## src/rtl/uart_pkg.sv

```systemverilog
// Shared UART types: receiver state encoding, word-length codes, default
// oversampling ratio, the received-character record and parity helper.
package uart_pkg;

  localparam int unsigned OVERSAMPLE = 16;

  typedef enum logic [2:0] {
    ST_IDLE     = 3'd0,
    ST_START    = 3'd1,
    ST_DATA     = 3'd2,
    ST_PARITY   = 3'd3,
    ST_STOP     = 3'd4,
    ST_BRK_WAIT = 3'd5
  } rx_state_e;

  typedef enum logic [1:0] {
    WLS_5 = 2'b00,
    WLS_6 = 2'b01,
    WLS_7 = 2'b10,
    WLS_8 = 2'b11
  } wls_e;

  typedef struct packed {
    logic [7:0] data;
    logic       pe;
    logic       fe;
    logic       bi;
  } rx_char_t;

  // Index of the last data bit for a word-length code (4..7).
  function automatic logic [2:0] last_bit_idx(input wls_e wls);
    return 3'd4 + {1'b0, wls};
  endfunction

  // Parity bit the transmitter should have sent for this character.
  function automatic logic parity_expected(input logic [7:0] data,
                                           input logic       eps,
                                           input logic       sp);
    logic p_s;
    if (sp) begin
      p_s = ~eps;
    end else if (eps) begin
      p_s = ^data;
    end else begin
      p_s = ~(^data);
    end
    return p_s;
  endfunction

endpackage

```

## src/rtl/uart_rx_if.sv

```systemverilog
// Character handshake between the UART receiver and its RX FIFO.
interface uart_rx_if;
  logic [7:0] rx_data_o;
  logic       rx_valid_o;
  logic       rx_ready_i;
  logic       pe_o;
  logic       fe_o;
  logic       bi_o;

  modport master (
    output rx_data_o, rx_valid_o, pe_o, fe_o, bi_o,
    input  rx_ready_i
  );

  modport slave (
    input  rx_data_o, rx_valid_o, pe_o, fe_o, bi_o,
    output rx_ready_i
  );
endinterface

```

## src/rtl/uart_sync.sv

```systemverilog
// Two-flop synchronizer for asynchronous single-bit inputs (RX, CTS, DSR).
// RESET_VAL lets idle-high and idle-low lines come out of reset inactive.
module uart_sync #(
  parameter logic RESET_VAL = 1'b1
) (
  input  logic clk_i,
  input  logic rst_ni,
  input  logic d_i,
  output logic q_o
);

  logic meta_r;
  logic sync_r;

  // Shift the asynchronous input through two flops.
  always_ff @(posedge clk_i or negedge rst_ni) begin
    if (!rst_ni) begin
      meta_r <= RESET_VAL;
      sync_r <= RESET_VAL;
    end else begin
      meta_r <= d_i;
      sync_r <= meta_r;
    end
  end

  assign q_o = sync_r;

endmodule

```

## src/rtl/uart_rx.sv

```systemverilog
// UART receiver: oversampled start detection, mid-bit sampling, parity,
// framing and break checks, and a one-entry holding register toward the FIFO.
module uart_rx
  import uart_pkg::*;
#(
  parameter int unsigned OVERSAMPLE = uart_pkg::OVERSAMPLE
) (
  input  logic       clk_i,
  input  logic       rst_ni,
  input  logic       baud_tick_i,
  input  logic       rx_i,
  input  logic [1:0] wls_i,
  input  logic       pen_i,
  input  logic       eps_i,
  input  logic       sp_i,
  uart_rx_if.master  rx_bus,
  output logic       overrun_o,
  output logic       busy_o
);

  localparam logic [3:0] SAMPLE_PT = 4'(OVERSAMPLE / 2 - 1);
  localparam logic [3:0] CNT_MAX   = 4'(OVERSAMPLE - 1);

  logic       rx_s;
  logic       rx_prev_r;
  rx_state_e  state_r;
  rx_state_e  state_s;
  logic [3:0] tick_cnt_r;
  logic [2:0] bit_cnt_r;
  logic [7:0] data_r;
  logic       any_one_r;
  logic       pe_calc_r;
  wls_e       wls_r;
  logic       pen_r;
  logic       eps_r;
  logic       sp_r;
  rx_char_t   hold_r;
  rx_char_t   new_char_s;
  logic       valid_r;
  logic       overrun_r;
  logic       busy_r;

  logic       sample_s;
  logic       last_bit_s;
  logic       brk_s;
  logic       start_det_s;
  logic       shift_en_s;
  logic       par_en_s;
  logic       cpl_s;

  uart_sync #(.RESET_VAL(1'b1)) u_rx_sync (
    .clk_i  (clk_i),
    .rst_ni (rst_ni),
    .d_i    (rx_i),
    .q_o    (rx_s)
  );

  assign sample_s   = baud_tick_i && (tick_cnt_r == SAMPLE_PT);
  assign last_bit_s = (bit_cnt_r == last_bit_idx(wls_r));
  assign brk_s      = ~rx_s & ~any_one_r;

  // Previous synchronized line level for falling-edge detection.
  always_ff @(posedge clk_i or negedge rst_ni) begin
    if (!rst_ni) begin
      rx_prev_r <= 1'b1;
    end else begin
      rx_prev_r <= rx_s;
    end
  end

  // FSM state register.
  always_ff @(posedge clk_i or negedge rst_ni) begin
    if (!rst_ni) begin
      state_r <= ST_IDLE;
    end else begin
      state_r <= state_s;
    end
  end

  // FSM next-state logic.
  always_comb begin
    state_s = state_r;
    case (state_r)
      ST_IDLE: begin
        if (start_det_s) state_s = ST_START;
        else             state_s = state_r;
      end
      ST_START: begin
        if (sample_s) state_s = rx_s ? ST_IDLE : ST_DATA;
        else          state_s = state_r;
      end
      ST_DATA: begin
        if (sample_s && last_bit_s) state_s = pen_r ? ST_PARITY : ST_STOP;
        else                        state_s = state_r;
      end
      ST_PARITY: begin
        if (sample_s) state_s = ST_STOP;
        else          state_s = state_r;
      end
      ST_STOP: begin
        if (sample_s) state_s = brk_s ? ST_BRK_WAIT : ST_IDLE;
        else          state_s = state_r;
      end
      ST_BRK_WAIT: begin
        if (rx_s) state_s = ST_IDLE;
        else      state_s = state_r;
      end
      default: state_s = ST_IDLE;
    endcase
  end

  // FSM datapath controls decoded from the current state.
  always_comb begin
    start_det_s = 1'b0;
    shift_en_s  = 1'b0;
    par_en_s    = 1'b0;
    cpl_s       = 1'b0;
    case (state_r)
      ST_IDLE:   start_det_s = rx_prev_r & ~rx_s;
      ST_DATA:   shift_en_s  = sample_s;
      ST_PARITY: par_en_s    = sample_s;
      ST_STOP:   cpl_s       = sample_s;
      default: begin
        start_det_s = 1'b0;
      end
    endcase
  end

  // Oversampling counter, phase-aligned to the detected start edge.
  always_ff @(posedge clk_i or negedge rst_ni) begin
    if (!rst_ni) begin
      tick_cnt_r <= 4'd0;
    end else if (start_det_s) begin
      tick_cnt_r <= 4'd0;
    end else if (baud_tick_i && (state_r != ST_IDLE)) begin
      tick_cnt_r <= (tick_cnt_r == CNT_MAX) ? 4'd0 : tick_cnt_r + 4'd1;
    end else begin
      tick_cnt_r <= tick_cnt_r;
    end
  end

  // Frame configuration latch, data shifter and parity/break bookkeeping.
  always_ff @(posedge clk_i or negedge rst_ni) begin
    if (!rst_ni) begin
      wls_r     <= WLS_5;
      pen_r     <= 1'b0;
      eps_r     <= 1'b0;
      sp_r      <= 1'b0;
      bit_cnt_r <= 3'd0;
      data_r    <= 8'h00;
      any_one_r <= 1'b0;
      pe_calc_r <= 1'b0;
    end else if (start_det_s) begin
      wls_r     <= wls_e'(wls_i);
      pen_r     <= pen_i;
      eps_r     <= eps_i;
      sp_r      <= sp_i;
      bit_cnt_r <= 3'd0;
      data_r    <= 8'h00;
      any_one_r <= 1'b0;
      pe_calc_r <= 1'b0;
    end else if (shift_en_s) begin
      data_r[bit_cnt_r] <= rx_s;
      bit_cnt_r         <= bit_cnt_r + 3'd1;
      any_one_r         <= any_one_r | rx_s;
    end else if (par_en_s) begin
      pe_calc_r <= rx_s ^ parity_expected(data_r, eps_r, sp_r);
      any_one_r <= any_one_r | rx_s;
    end else begin
      bit_cnt_r <= bit_cnt_r;
    end
  end

  // Character assembled at the stop-bit sample; a break reports a zero byte.
  always_comb begin
    new_char_s = '0;
    if (brk_s) begin
      new_char_s.data = 8'h00;
      new_char_s.pe   = 1'b0;
      new_char_s.fe   = 1'b1;
      new_char_s.bi   = 1'b1;
    end else begin
      new_char_s.data = data_r;
      new_char_s.pe   = pe_calc_r;
      new_char_s.fe   = ~rx_s;
      new_char_s.bi   = 1'b0;
    end
  end

  // Holding register: load on completion unless full and not draining.
  always_ff @(posedge clk_i or negedge rst_ni) begin
    if (!rst_ni) begin
      hold_r    <= '0;
      valid_r   <= 1'b0;
      overrun_r <= 1'b0;
    end else if (cpl_s) begin
      if (!valid_r || rx_bus.rx_ready_i) begin
        hold_r    <= new_char_s;
        valid_r   <= 1'b1;
        overrun_r <= 1'b0;
      end else begin
        overrun_r <= 1'b1;
      end
    end else begin
      overrun_r <= 1'b0;
      if (valid_r && rx_bus.rx_ready_i) valid_r <= 1'b0;
      else                              valid_r <= valid_r;
    end
  end

  // Busy flag tracks the state the FSM is entering.
  always_ff @(posedge clk_i or negedge rst_ni) begin
    if (!rst_ni) begin
      busy_r <= 1'b0;
    end else begin
      busy_r <= (state_s != ST_IDLE);
    end
  end

  assign rx_bus.rx_data_o  = hold_r.data;
  assign rx_bus.pe_o       = hold_r.pe;
  assign rx_bus.fe_o       = hold_r.fe;
  assign rx_bus.bi_o       = hold_r.bi;
  assign rx_bus.rx_valid_o = valid_r;
  assign overrun_o         = overrun_r;
  assign busy_o            = busy_r;

endmodule

```

## src/flat_wrapper.sv

```systemverilog
// flat-port wrapper written by rule: the top's interface ports become plain ports
module uart_rx_flat import uart_pkg::*;
#(
  parameter int unsigned OVERSAMPLE = uart_pkg::OVERSAMPLE
)
  (clk_i, rst_ni, baud_tick_i, rx_i, wls_i, pen_i, eps_i, sp_i, overrun_o, busy_o, rx_bus_rx_data_o, rx_bus_rx_valid_o, rx_bus_pe_o, rx_bus_fe_o, rx_bus_bi_o, rx_bus_rx_ready_i);
  uart_rx_if rx_bus_i ();
  input  logic clk_i;
  input  logic rst_ni;
  input  logic baud_tick_i;
  input  logic rx_i;
  input  logic [1:0] wls_i;
  input  logic pen_i;
  input  logic eps_i;
  input  logic sp_i;
  output logic overrun_o;
  output logic busy_o;
  output wire logic [$bits(rx_bus_i.rx_data_o)-1:0] rx_bus_rx_data_o;
  output wire logic [$bits(rx_bus_i.rx_valid_o)-1:0] rx_bus_rx_valid_o;
  output wire logic [$bits(rx_bus_i.pe_o)-1:0] rx_bus_pe_o;
  output wire logic [$bits(rx_bus_i.fe_o)-1:0] rx_bus_fe_o;
  output wire logic [$bits(rx_bus_i.bi_o)-1:0] rx_bus_bi_o;
  input wire logic [$bits(rx_bus_i.rx_ready_i)-1:0] rx_bus_rx_ready_i;
  assign rx_bus_rx_data_o = rx_bus_i.rx_data_o;
  assign rx_bus_rx_valid_o = rx_bus_i.rx_valid_o;
  assign rx_bus_pe_o = rx_bus_i.pe_o;
  assign rx_bus_fe_o = rx_bus_i.fe_o;
  assign rx_bus_bi_o = rx_bus_i.bi_o;
  assign rx_bus_i.rx_ready_i = rx_bus_rx_ready_i;
  uart_rx #(.OVERSAMPLE(OVERSAMPLE)) u_core (.clk_i(clk_i), .rst_ni(rst_ni), .baud_tick_i(baud_tick_i), .rx_i(rx_i), .wls_i(wls_i), .pen_i(pen_i), .eps_i(eps_i), .sp_i(sp_i), .rx_bus(rx_bus_i), .overrun_o(overrun_o), .busy_o(busy_o));
endmodule
```

## config.mk

```make
export PLATFORM = ihp-sg13g2
export DESIGN_NAME = uart_rx_flat
export DESIGN_NICKNAME = d
export VERILOG_FILES = /design/src/rtl/uart_pkg.sv /design/src/rtl/uart_rx_if.sv /design/src/rtl/uart_sync.sv /design/src/rtl/uart_rx.sv /design/src/flat_wrapper.sv
export SDC_FILE = /design/constraint.sdc
export NUM_CORES = 1
export LEC_CHECK = 0
export ABC_AREA = 1
export BUFFER_PORTS_ARGS = -buffer_cell sg13g2_buf_2
export CORE_MARGIN = 20
export CORE_UTILIZATION = 29
export DETAILED_ROUTE_END_ITERATION = 8
export HOLD_SLACK_MARGIN = 0.05
export SLEW_MARGIN = 20
export SYNTH_ARGS = -nofsm -noshare
export SYNTH_HDL_FRONTEND = slang
export SYNTH_HIERARCHICAL = 1
export SYNTH_SLANG_ARGS = --single-unit
export TNS_END_PERCENT = 5
```

## constraint.sdc

```tcl
create_clock -name clk_i -period 1.3 [get_ports clk_i]
set_clock_uncertainty 0.2 [all_clocks]
set_input_delay 0.065 -clock clk_i [delete_from_list [all_inputs] [get_ports clk_i]]
set_output_delay 0.065 -clock clk_i [all_outputs]
set_load 0.005 [all_outputs]
```

==> impl_metrics.toml, run 1 <==
[floorplan]
start_util_pct = 30.6
core_sq_um = 11700
dieArea_sq_um = 22900
die_h_microns = 151
rows = 28
die_w_microns = 151
n_tap_cell = 0
ios = 24

[global_route]
grt_antenna_before_repair = 0
track_usage_pct = 3.64
grt_pass1_wl_microns = 9090
overflow = 0
grt_max_degree = 9
grt_pass1_vias = 1607

[timing]
relSlewSlack_pct = 91.0
rsz0062_at_grt = "yes"
fanout_violations = 0
setup_viol = 0
hold_violations = 5
post-route-period-util_pct = 96.9
worst_pin_slew_ns = 0.226
period_needed_ns = 1.26
max_freq_mhz = 794
drv_slew = 0
holdWs_ns = -0.143

[synthesis]
seq_area_frac_synth_pct = 57.4
syn_area_sq_um = 3590
yosysWarnings = 5
ys_ff_latch = 42
synthTopCellsByArea = "dfrbpq_1 57%, nand2_1 5.5%, o21ai_1 4.8%, a21oi_1 3.8%, inv_1 3.6%"
synth_area_per_cell_sq_um = 16.9
syn_nets = 222
yosysTopAreaCell = "dfrbpq_1"
ys_types = 25
synth_cells = 212
synth_top_area_share_pct = 57.4

[clock_network]
path_clk_slew_ns = 0.05
cts-hold-fix-buffers = 11
clockBufferDepth = 2
cts_buffers = 9
cts_tree = "built"
htree_levels = 3
root_buffer = "buf_4"
cts_sinks = 42
clock_latency_ns = 0.23

[setup_path]
reg2reg_from = "u_core/tick_cnt_r[3]$_DFFE_PN0P_"
crit_end = "u_core/overrun_o$_DFF_PN0_"
r2r_slack_ns = 0.04
path_max_fanout = 5
critPathLaunch = "u_core/tick_cnt_r[3]$_DFFE_PN0P_"
worstPathArrival_ns = 1.18
cp_slowest_stage_delay_ns = 0.37
path_cells = "inv_4, nand3_1, nor2_2, nand2_2, nor2_1, dlygate4sd3_1"
r2r_cells = 6
critPathLaunchType = "register"
worst_path_max_delay_cell = "dlygate4sd3_1"
reg2reg_to = "u_core/overrun_o$_DFF_PN0_"
worstSetupPathType = "register to register"
path_buf_inv = 2
endpoint_kind = "register"
cp_data_required_time_ns = 1.22
critPathTopFamily = "buffers and inverters"
cp_num_cells = 6

[cells_and_area]
areaGrowthSynthToFinish_pct = 21.9
drive_above_1_share_pct = 23.9
post-route-cell-area_sq_um = 4370
n_fill_cell = 752
antenna_cells = 0
finalNonFillerCells = 280
layout.nets = 286

[route]
dr.pass1.iters = 4
drt-initial-drc-count = 86
wirelength_microns = 5870
num_vias = 1590
drc_errors = 0
post_drt_wl_per_cell_microns = 21.0
final_antenna_net_count = 0
via_per_inst = 5.68

[place]
place_congestion = 0.485
numPortBuffers = 23
post-place-cells = 250
detailed_place_hpwl_microns = 4430
place_area_sq_um = 3910

[outcome]
violations = "negative hold slack"
run_status = "finished, violations left"

[min_path]
min_path_type = "primary input to register"

[pwr]
power_leakage_nw = 479
p_total_mw = 3.31
vdd_drop_max_mv = 4.67
powerDensity_nw_per_um2 = 759

[run]
maxCapViolCount = 0
## report_power, final
part	internal (mW)	total (mW)	switching (mW)
Clock	0.268	0.564	0.296
Combinational	0.260	0.552	0.293
Sequential	2.08	2.20	0.118
Total	2.61	3.31	0.706
## repair_timing
item,in CTS,in global routing
resized for setup,0,16
pin swaps,1,6
endpoints found under the hold margin,28,5
setup buffers,1,4
setup endpoints to repair,10,26
## worst min path at each step
stage           startpoint                                end  slack [ns]  cells past startpoint
2_1_floorplan         rx_i  u_core/u_rx_sync/meta_r$_DFF_PN1_       -0.09                      1
3_3_place_gp          rx_i  u_core/u_rx_sync/meta_r$_DFF_PN1_       -0.02                      2
3_5_place_dp          rx_i  u_core/u_rx_sync/meta_r$_DFF_PN1_       -0.02                      2
4_1_cts        baud_tick_i   u_core/tick_cnt_r[0]$_DFFE_PN0P_       -0.15                      3
5_1_grt        baud_tick_i   u_core/tick_cnt_r[0]$_DFFE_PN0P_       -0.15                      3
6_report       baud_tick_i   u_core/tick_cnt_r[0]$_DFFE_PN0P_       -0.14                      3
## layout make-up
class / instances / area, sq um / share of cell area (%)
Clock buffer: 9 / 131 / 2.99
Clock inverter: 6 / 32.7 / 0.748
Inverter: 31 / 189 / 4.32
Multi-Input combinational cell: 134 / 1360 / 31.1
Sequential cell: 42 / 2060 / 47.3
Timing Repair Buffer: 58 / 591 / 13.5
## cell usage after synthesis
cell and count:
a21oi_1 15, nor3_2 1, inv_4 2, nor4_1 6, nand2_1 27, nand3_1 11
o21ai_1 19, buf_2 4, mux2_1 4, a22oi_1 1, inv_1 24, a21o_1 1
nand3b_1 2, xnor2_1 6, nand2_2 3, nor2_1 12, buf_1 1, dfrbpq_1 42
xor2_1 6, nand4_1 5, nor3_1 9, nor2_2 2, nor2b_1 3, nand2b_1 1
inv_2 5
## per-stage QoR
| stage | utilization [%] | setup TNS, ns | setup slack, ns |
|---|---|---|---|
| after floorplan | - | 0 | 0.162 |
| after global placement | 33.3 | 0 | 0.0218 |
| after detailed placement | 33.3 | -0.0752 | -0.0323 |
| after CTS | 36.3 | -0.101 | -0.0377 |
| after global routing | 37.2 | -0.330 | -0.0607 |
| final | 37.2 | 0 | 0.0408 |
## kinds of logic (layout without fill, tap and decap cells)
family / Yosys count / in the layout / share of synthesized area (%)
flops: 42 / 42 / 57.4
compound gates: 36 / 36 / 9.26
xor+xnor: 12 / 12 / 4.86
simple gates: 82 / 82 / 20.0
buf+inv: 36 / 104 / 6.48
mux: 4 / 4 / 2.02
## worst reg2reg max path: stages, from the launching register on
cell and delay (ns):
dfrbpq_2 0.19, inv_4 0.03, nand3_1 0.09, nor2_2 0.14
nand2_2 0.08, nor2_1 0.06, dlygate4sd3_1 0.37
## cells in the final DEF (no fill, tap or decap), types with 10 or more instances in the layout
cell,instances
dfrbpq_1,38
inv_1,30
buf_2,28
nand2_1,26
o21ai_1,19
buf_1,16
a21oi_1,15
buf_4,13
nand3_1,11
dlygate4sd3_1,10
nor2_1,10
## routing by layer
metal	track usage, %	wire length [microns]	vias up
Metal3	6.88	2820	22
Metal1	-	-	868
Metal4	0	97	2
Metal2	7.73	2940	698
Metal5	0	9	-
## flip-flops by register name, summed over array words and instances (netlist names), 2 cells and up
signal and cells:
u_core/data_r 8, u_core/tick_cnt_r 4, u_core/wls_r 2, u_core/state_r 3
u_core/rx_bus.rx_data_o 8, u_core/bit_cnt_r 3
Power figures use the tool's default switching activity.
==> run 2, diff against run 1 <==
- RECOVER_POWER: default -> 100
==> impl_metrics.toml, run 2 (same netlist as run 1, synthesis figures left out) <==
[outcome]
run_status = "finished, violations left"
violations = "negative hold slack"

[pwr]
p_switching_mw = 0.706
powerDensity_nw_per_um2 = 759
p_total_mw = 3.31
seq_power_share_pct = 66.3
swShare_pct = 21.3
combPwrFrac_pct = 16.7
clkPwrFrac_pct = 17.0
vdd_drop_max_mv = 4.64
power_leakage_nw = 479
p_int_mw = 2.61

[cells_and_area]
layout_common_cells = "38 x dfrbpq_1, 31 x inv_1, 27 x buf_2"
multiInputGateArea_sq_um = 1360
seqCellArea_sq_um = 2060
final_common_cell = "dfrbpq_1"
layout.nets = 286
fin_util_pct = 37.2
antenna_cells = 0
drive_above_1_share_pct = 23.2
areaGrowthSynthToFinish_pct = 21.8
n_fill_cell = 753

[timing]
relSlewSlack_pct = 91.0
max_freq_mhz = 794
setup_tns_ns = 0
period_needed_ns = 1.26
post-route-period-util_pct = 96.9
hold_violations = 5
fanout_violations = 0
setup_viol = 0
drv_slew = 0
rsz0062_at_grt = "yes"
holdWs_ns = -0.143
worst_pin_slew_ns = 0.226

[global_route]
overflow = 0
grt_pass1_wl_microns = 9090
grt_pass1_vias = 1607
grt_antenna_before_repair = 0
grt_max_degree = 9
track_usage_pct = 3.64

[setup_path]
worstPathArrival_ns = 1.18
r2r_cells = 6
worst_path_max_delay_cell = "dlygate4sd3_1"
cp_data_required_time_ns = 1.22
endpoint_kind = "register"
critPathLaunchType = "register"
path_cells = "inv_4, nand3_1, nor2_2, nand2_2, nor2_1, dlygate4sd3_1"
path_max_fanout = 5
cp_slowest_stage_delay_ns = 0.37
worstSetupPathType = "register to register"

[route]
post_drt_wl_per_cell_microns = 21.0
dr.pass1.iters = 4
final_antenna_net_count = 0
drc_errors = 0
num_vias = 1589
wirelength_microns = 5870
drt-initial-drc-count = 90
via_per_inst = 5.68

[floorplan]
n_tap_cell = 0
die_w_microns = 151
rows = 28
core_sq_um = 11700
die_h_microns = 151
ios = 24
dieArea_sq_um = 22900
start_util_pct = 30.6

[clock_network]
clockBufferDepth = 2
clock_latency_ns = 0.23
cts_tree = "built"
cts-hold-fix-buffers = 11
cts_sinks = 42
cts_buffers = 9
path_clk_slew_ns = 0.05
htree_levels = 3
root_buffer = "buf_4"

[place]
place_congestion = 0.485
numPortBuffers = 23
detailed_place_hpwl_microns = 4430

[run]
maxCapViolCount = 0

[min_path]
holdPathStages = 3
min_path_type = "primary input to register"
run 2: cell count changes in the layout (fill, tap and decap cells not counted):
cell,previous run,this run
inv_2,5,4
buf_2,28,27
inv_1,30,31
buf_1,16,17
run 2: cell type report:
class	count	area share, %
clock inverter	6	0.748
multi-input combinational	134	31.2
clock buffer	9	2.99
sequential	42	47.3
timing repair buffer	58	13.5
inverter	31	4.28
run 2: timing repair:
action / CTS / global route
endpoints found under the setup margin: 10 / 26
pin swaps: 1 / 6
gates cloned: 0 / 0
resized for setup: 0 / 16
setup buffers: 1 / 4
hold endpoints to repair: 28 / 5
run 2: final timing paths:
check                                                        from  slack, ns                                endpoint
min                                                   baud_tick_i      -0.14        u_core/tick_cnt_r[0]$_DFFE_PN0P_
max reg2reg                      u_core/tick_cnt_r[3]$_DFFE_PN0P_       0.04              u_core/overrun_o$_DFF_PN0_
min in group asynchronous                                  rst_ni       0.32             u_core/wls_r[0]$_DFFE_PN0P_
min reg2reg                u_core/rx_bus.rx_data_o[4]$_DFFE_PN0P_       0.09  u_core/rx_bus.rx_data_o[4]$_DFFE_PN0P_
max in group asynchronous                                  rst_ni       0.21            u_core/data_r[1]$_DFFE_PN0P_
max                              u_core/tick_cnt_r[3]$_DFFE_PN0P_       0.04              u_core/overrun_o$_DFF_PN0_
run 2: stage by stage:
stage / hold WS [ns] / instance area [sq um] / std cells / setup slack [ns]
after floorplan: -0.0872 / 3590 / 212 / 0.162
after global placement: -0.0226 / 3910 / 250 / 0.0218
after detailed placement: -0.0241 / 3910 / 250 / -0.0323
after CTS: -0.155 / 4260 / 277 / -0.0377
after global routing: -0.150 / 4370 / 280 / -0.0607
final: -0.143 / 4370 / 280 / 0.0408
run 2: critical path, delay by kind of cell, from the launching register on:
family	cells	cell delay (ns)
buffers and inverters	2	0.40
DFF	1	0.19
and+or+nand+nor	4	0.37
run 2: power by group through the flow:
stage	clock network [mW]	logic (mW)	registers (mW)
floorplan	0	0.378	2.17
global placement	0	0.490	2.20
detailed placement	0	0.504	2.21
CTS	0.584	0.528	2.18
global route	0.629	0.612	2.22
finish	0.563	0.552	2.20
run 2: per-layer routing:
| metal | vias to the layer above | routed length [microns] | track usage, % |
|---|---|---|---|
| Metal2 | 697 | 2940 | 7.73 |
| Metal3 | 22 | 2820 | 6.88 |
| Metal4 | 2 | 98 | 0 |
| Metal1 | 868 | - | - |
| Metal5 | - | 9 | 0 |
==> run 3, diff against run 2 <==
- ABC_AREA: 1 -> default
==> impl_metrics.toml, run 3 <==
[cells_and_area]
antenna_cells = 0
layout_common_cells = "44 x buf_1, 42 x dfrbpq_1, 32 x nand2_1"
n_fill_cell = 810
multiInputGateArea_sq_um = 1540
post-route-cell-area_sq_um = 4500
fin_util_pct = 36.5
seqCellArea_sq_um = 2060
areaGrowthSynthToFinish_pct = 22.4
finalNonFillerCells = 284
drive_above_1_share_pct = 14.1
layout.nets = 290
final_common_cell = "buf_1"

[clock_network]
root_buffer = "buf_4"
cts_tree = "built"
cts_sinks = 42
htree_levels = 3
cts-hold-fix-buffers = 10
clockBufferDepth = 2
clock_latency_ns = 0.23
path_clk_slew_ns = 0.05
cts_buffers = 9

[timing]
period_needed_ns = 1.28
rsz0062_at_grt = "yes"
max_freq_mhz = 784
setup_ws_ns = 0.0245
setup_viol = 0
drv_slew = 0
relSlewSlack_pct = 90.4
setup_tns_ns = 0
worst_pin_slew_ns = 0.241
hold_violations = 0
post-route-period-util_pct = 98.1
fanout_violations = 0
holdWs_ns = 0.0238

[floorplan]
die_h_microns = 153
core_sq_um = 12300
die_w_microns = 153
ios = 24
dieArea_sq_um = 23300
n_tap_cell = 0
start_util_pct = 29.9
rows = 29

[global_route]
grt_antenna_before_repair = 0
overflow = 0
grt_max_degree = 9
track_usage_pct = 3.61
grt_pass1_vias = 1711
grt_pass1_wl_microns = 9580

[route]
dr.pass1.iters = 4
dr_wl_metal3_microns = 2560
wirelength_microns = 5690
num_vias = 1559
final_antenna_net_count = 0
post_drt_wl_per_cell_microns = 20.0
drt-initial-drc-count = 39
wl_metal2_microns = 3040
drc_errors = 0
via_per_inst = 5.49
routed-wl-metal4_microns = 85

[pwr]
vdd_drop_max_mv = 6.50
powerDensity_nw_per_um2 = 769
p_total_mw = 3.46
power_leakage_nw = 506

[place]
numPortBuffers = 23
place_area_sq_um = 4180
dpl_worst_slack_ns = -0.0916
place_congestion = 0.474
post-place-cells = 259
detailed_place_hpwl_microns = 4370

[synthesis]
seq_area_frac_synth_pct = 56.0
synth_area_per_cell_sq_um = 17.9
synth-main-ff-cell = "dfrbpq_1"
yosysTopAreaCell = "dfrbpq_1"
ys_ff_latch = 42
synth_commonest_cells = "42 x dfrbpq_1, 32 x nand2_1, 18 x nor2_1, 16 x o21ai_1, 14 x mux2_1"
syn_nets = 215
synthTopCellsByArea = "dfrbpq_1 56%, mux2_1 6.9%, nand2_1 6.3%, o21ai_1 3.9%, xnor2_1 3.9%"
ys_types = 28
yosysWarnings = 5
synth_cells = 205
synth_top_area_share_pct = 56.0
syn_area_sq_um = 3680
synthMostInstantiatedCell = "dfrbpq_1"

[run]
maxCapViolCount = 0

[setup_path]
r2r_slack_ns = 0.02
reg2reg_from = "u_core/tick_cnt_r[2]$_DFFE_PN0P_"
critPathLaunch = "u_core/tick_cnt_r[2]$_DFFE_PN0P_"
crit_end = "u_core/data_r[0]$_DFFE_PN0P_"
cp_data_required_time_ns = 1.21
endpoint_kind = "register"
critPathLaunchType = "register"
r2r_cells = 7
worstSetupPathType = "register to register"
reg2reg_to = "u_core/data_r[0]$_DFFE_PN0P_"
worstPathArrival_ns = 1.19
path_max_fanout = 5

[min_path]
min_path_type = "primary input to register"
holdPathStages = 6

[outcome]
run_status = "finished clean"
run 3: kinds of logic after synthesis:
logic type / count (synthesis) / synth area share (%)
xor+xnor: 17 / 6.71
mux: 14 / 6.91
simple gates: 92 / 21.1
flops: 42 / 56.0
buf+inv: 18 / 3.46
compound gates: 22 / 5.82
run 3: critical path: stages, from the launching register on:
cell,delay (ns)
dfrbpq_1,0.18
nand3_1,0.08
buf_4,0.10
nor4_2,0.13
buf_1,0.12
nand2b_2,0.09
nor3_2,0.09
mux2_1,0.17
run 3: routing by layer:
layer | share of wire [%] | up-vias | track usage, %
Metal5 | 0 | - | 0
Metal4 | 1.5 | 0 | 0
Metal3 | 45 | 18 | 6.06
Metal2 | 53 | 673 | 8.69
Metal1 | - | 868 | -
run 3: layout make-up:
cell class | instances | area share, %
flip-flops and latches | 42 | 45.7
clock buffers | 9 | 2.90
repair buffers | 73 | 15.4
multi-input cells | 145 | 34.2
clock inverters | 6 | 0.726
inverters | 9 | 1.13
run 3: timing repair:
action / CTS / global route
setup buffers: 1 / 0
endpoints found under the hold margin: 26 / 2
setup endpoints to repair: 14 / 30
resized for setup: 2 / 6
pin swaps: 2 / 8
run 3: how the worst min path moves through the flow:
| stage | slack [ns] | startpoint | end |
|---|---|---|---|
| floorplan | -0.09 | rx_i | u_core/u_rx_sync/meta_r$_DFF_PN1_ |
| finish | 0.02 | baud_tick_i | u_core/bit_cnt_r[0]$_DFFE_PN0P_ |
| global placement | -0.03 | rx_i | u_core/u_rx_sync/meta_r$_DFF_PN1_ |
| detailed placement | -0.02 | rx_i | u_core/u_rx_sync/meta_r$_DFF_PN1_ |
| CTS | 0.05 | baud_tick_i | u_core/bit_cnt_r[0]$_DFFE_PN0P_ |
| global route | 0.03 | baud_tick_i | u_core/data_r[4]$_DFFE_PN0P_ |
run 3: power breakdown:
group | switching [mW] | internal, mW
Clock | 0.300 | 0.268
Combinational | 0.348 | 0.358
Sequential | 0.108 | 2.08
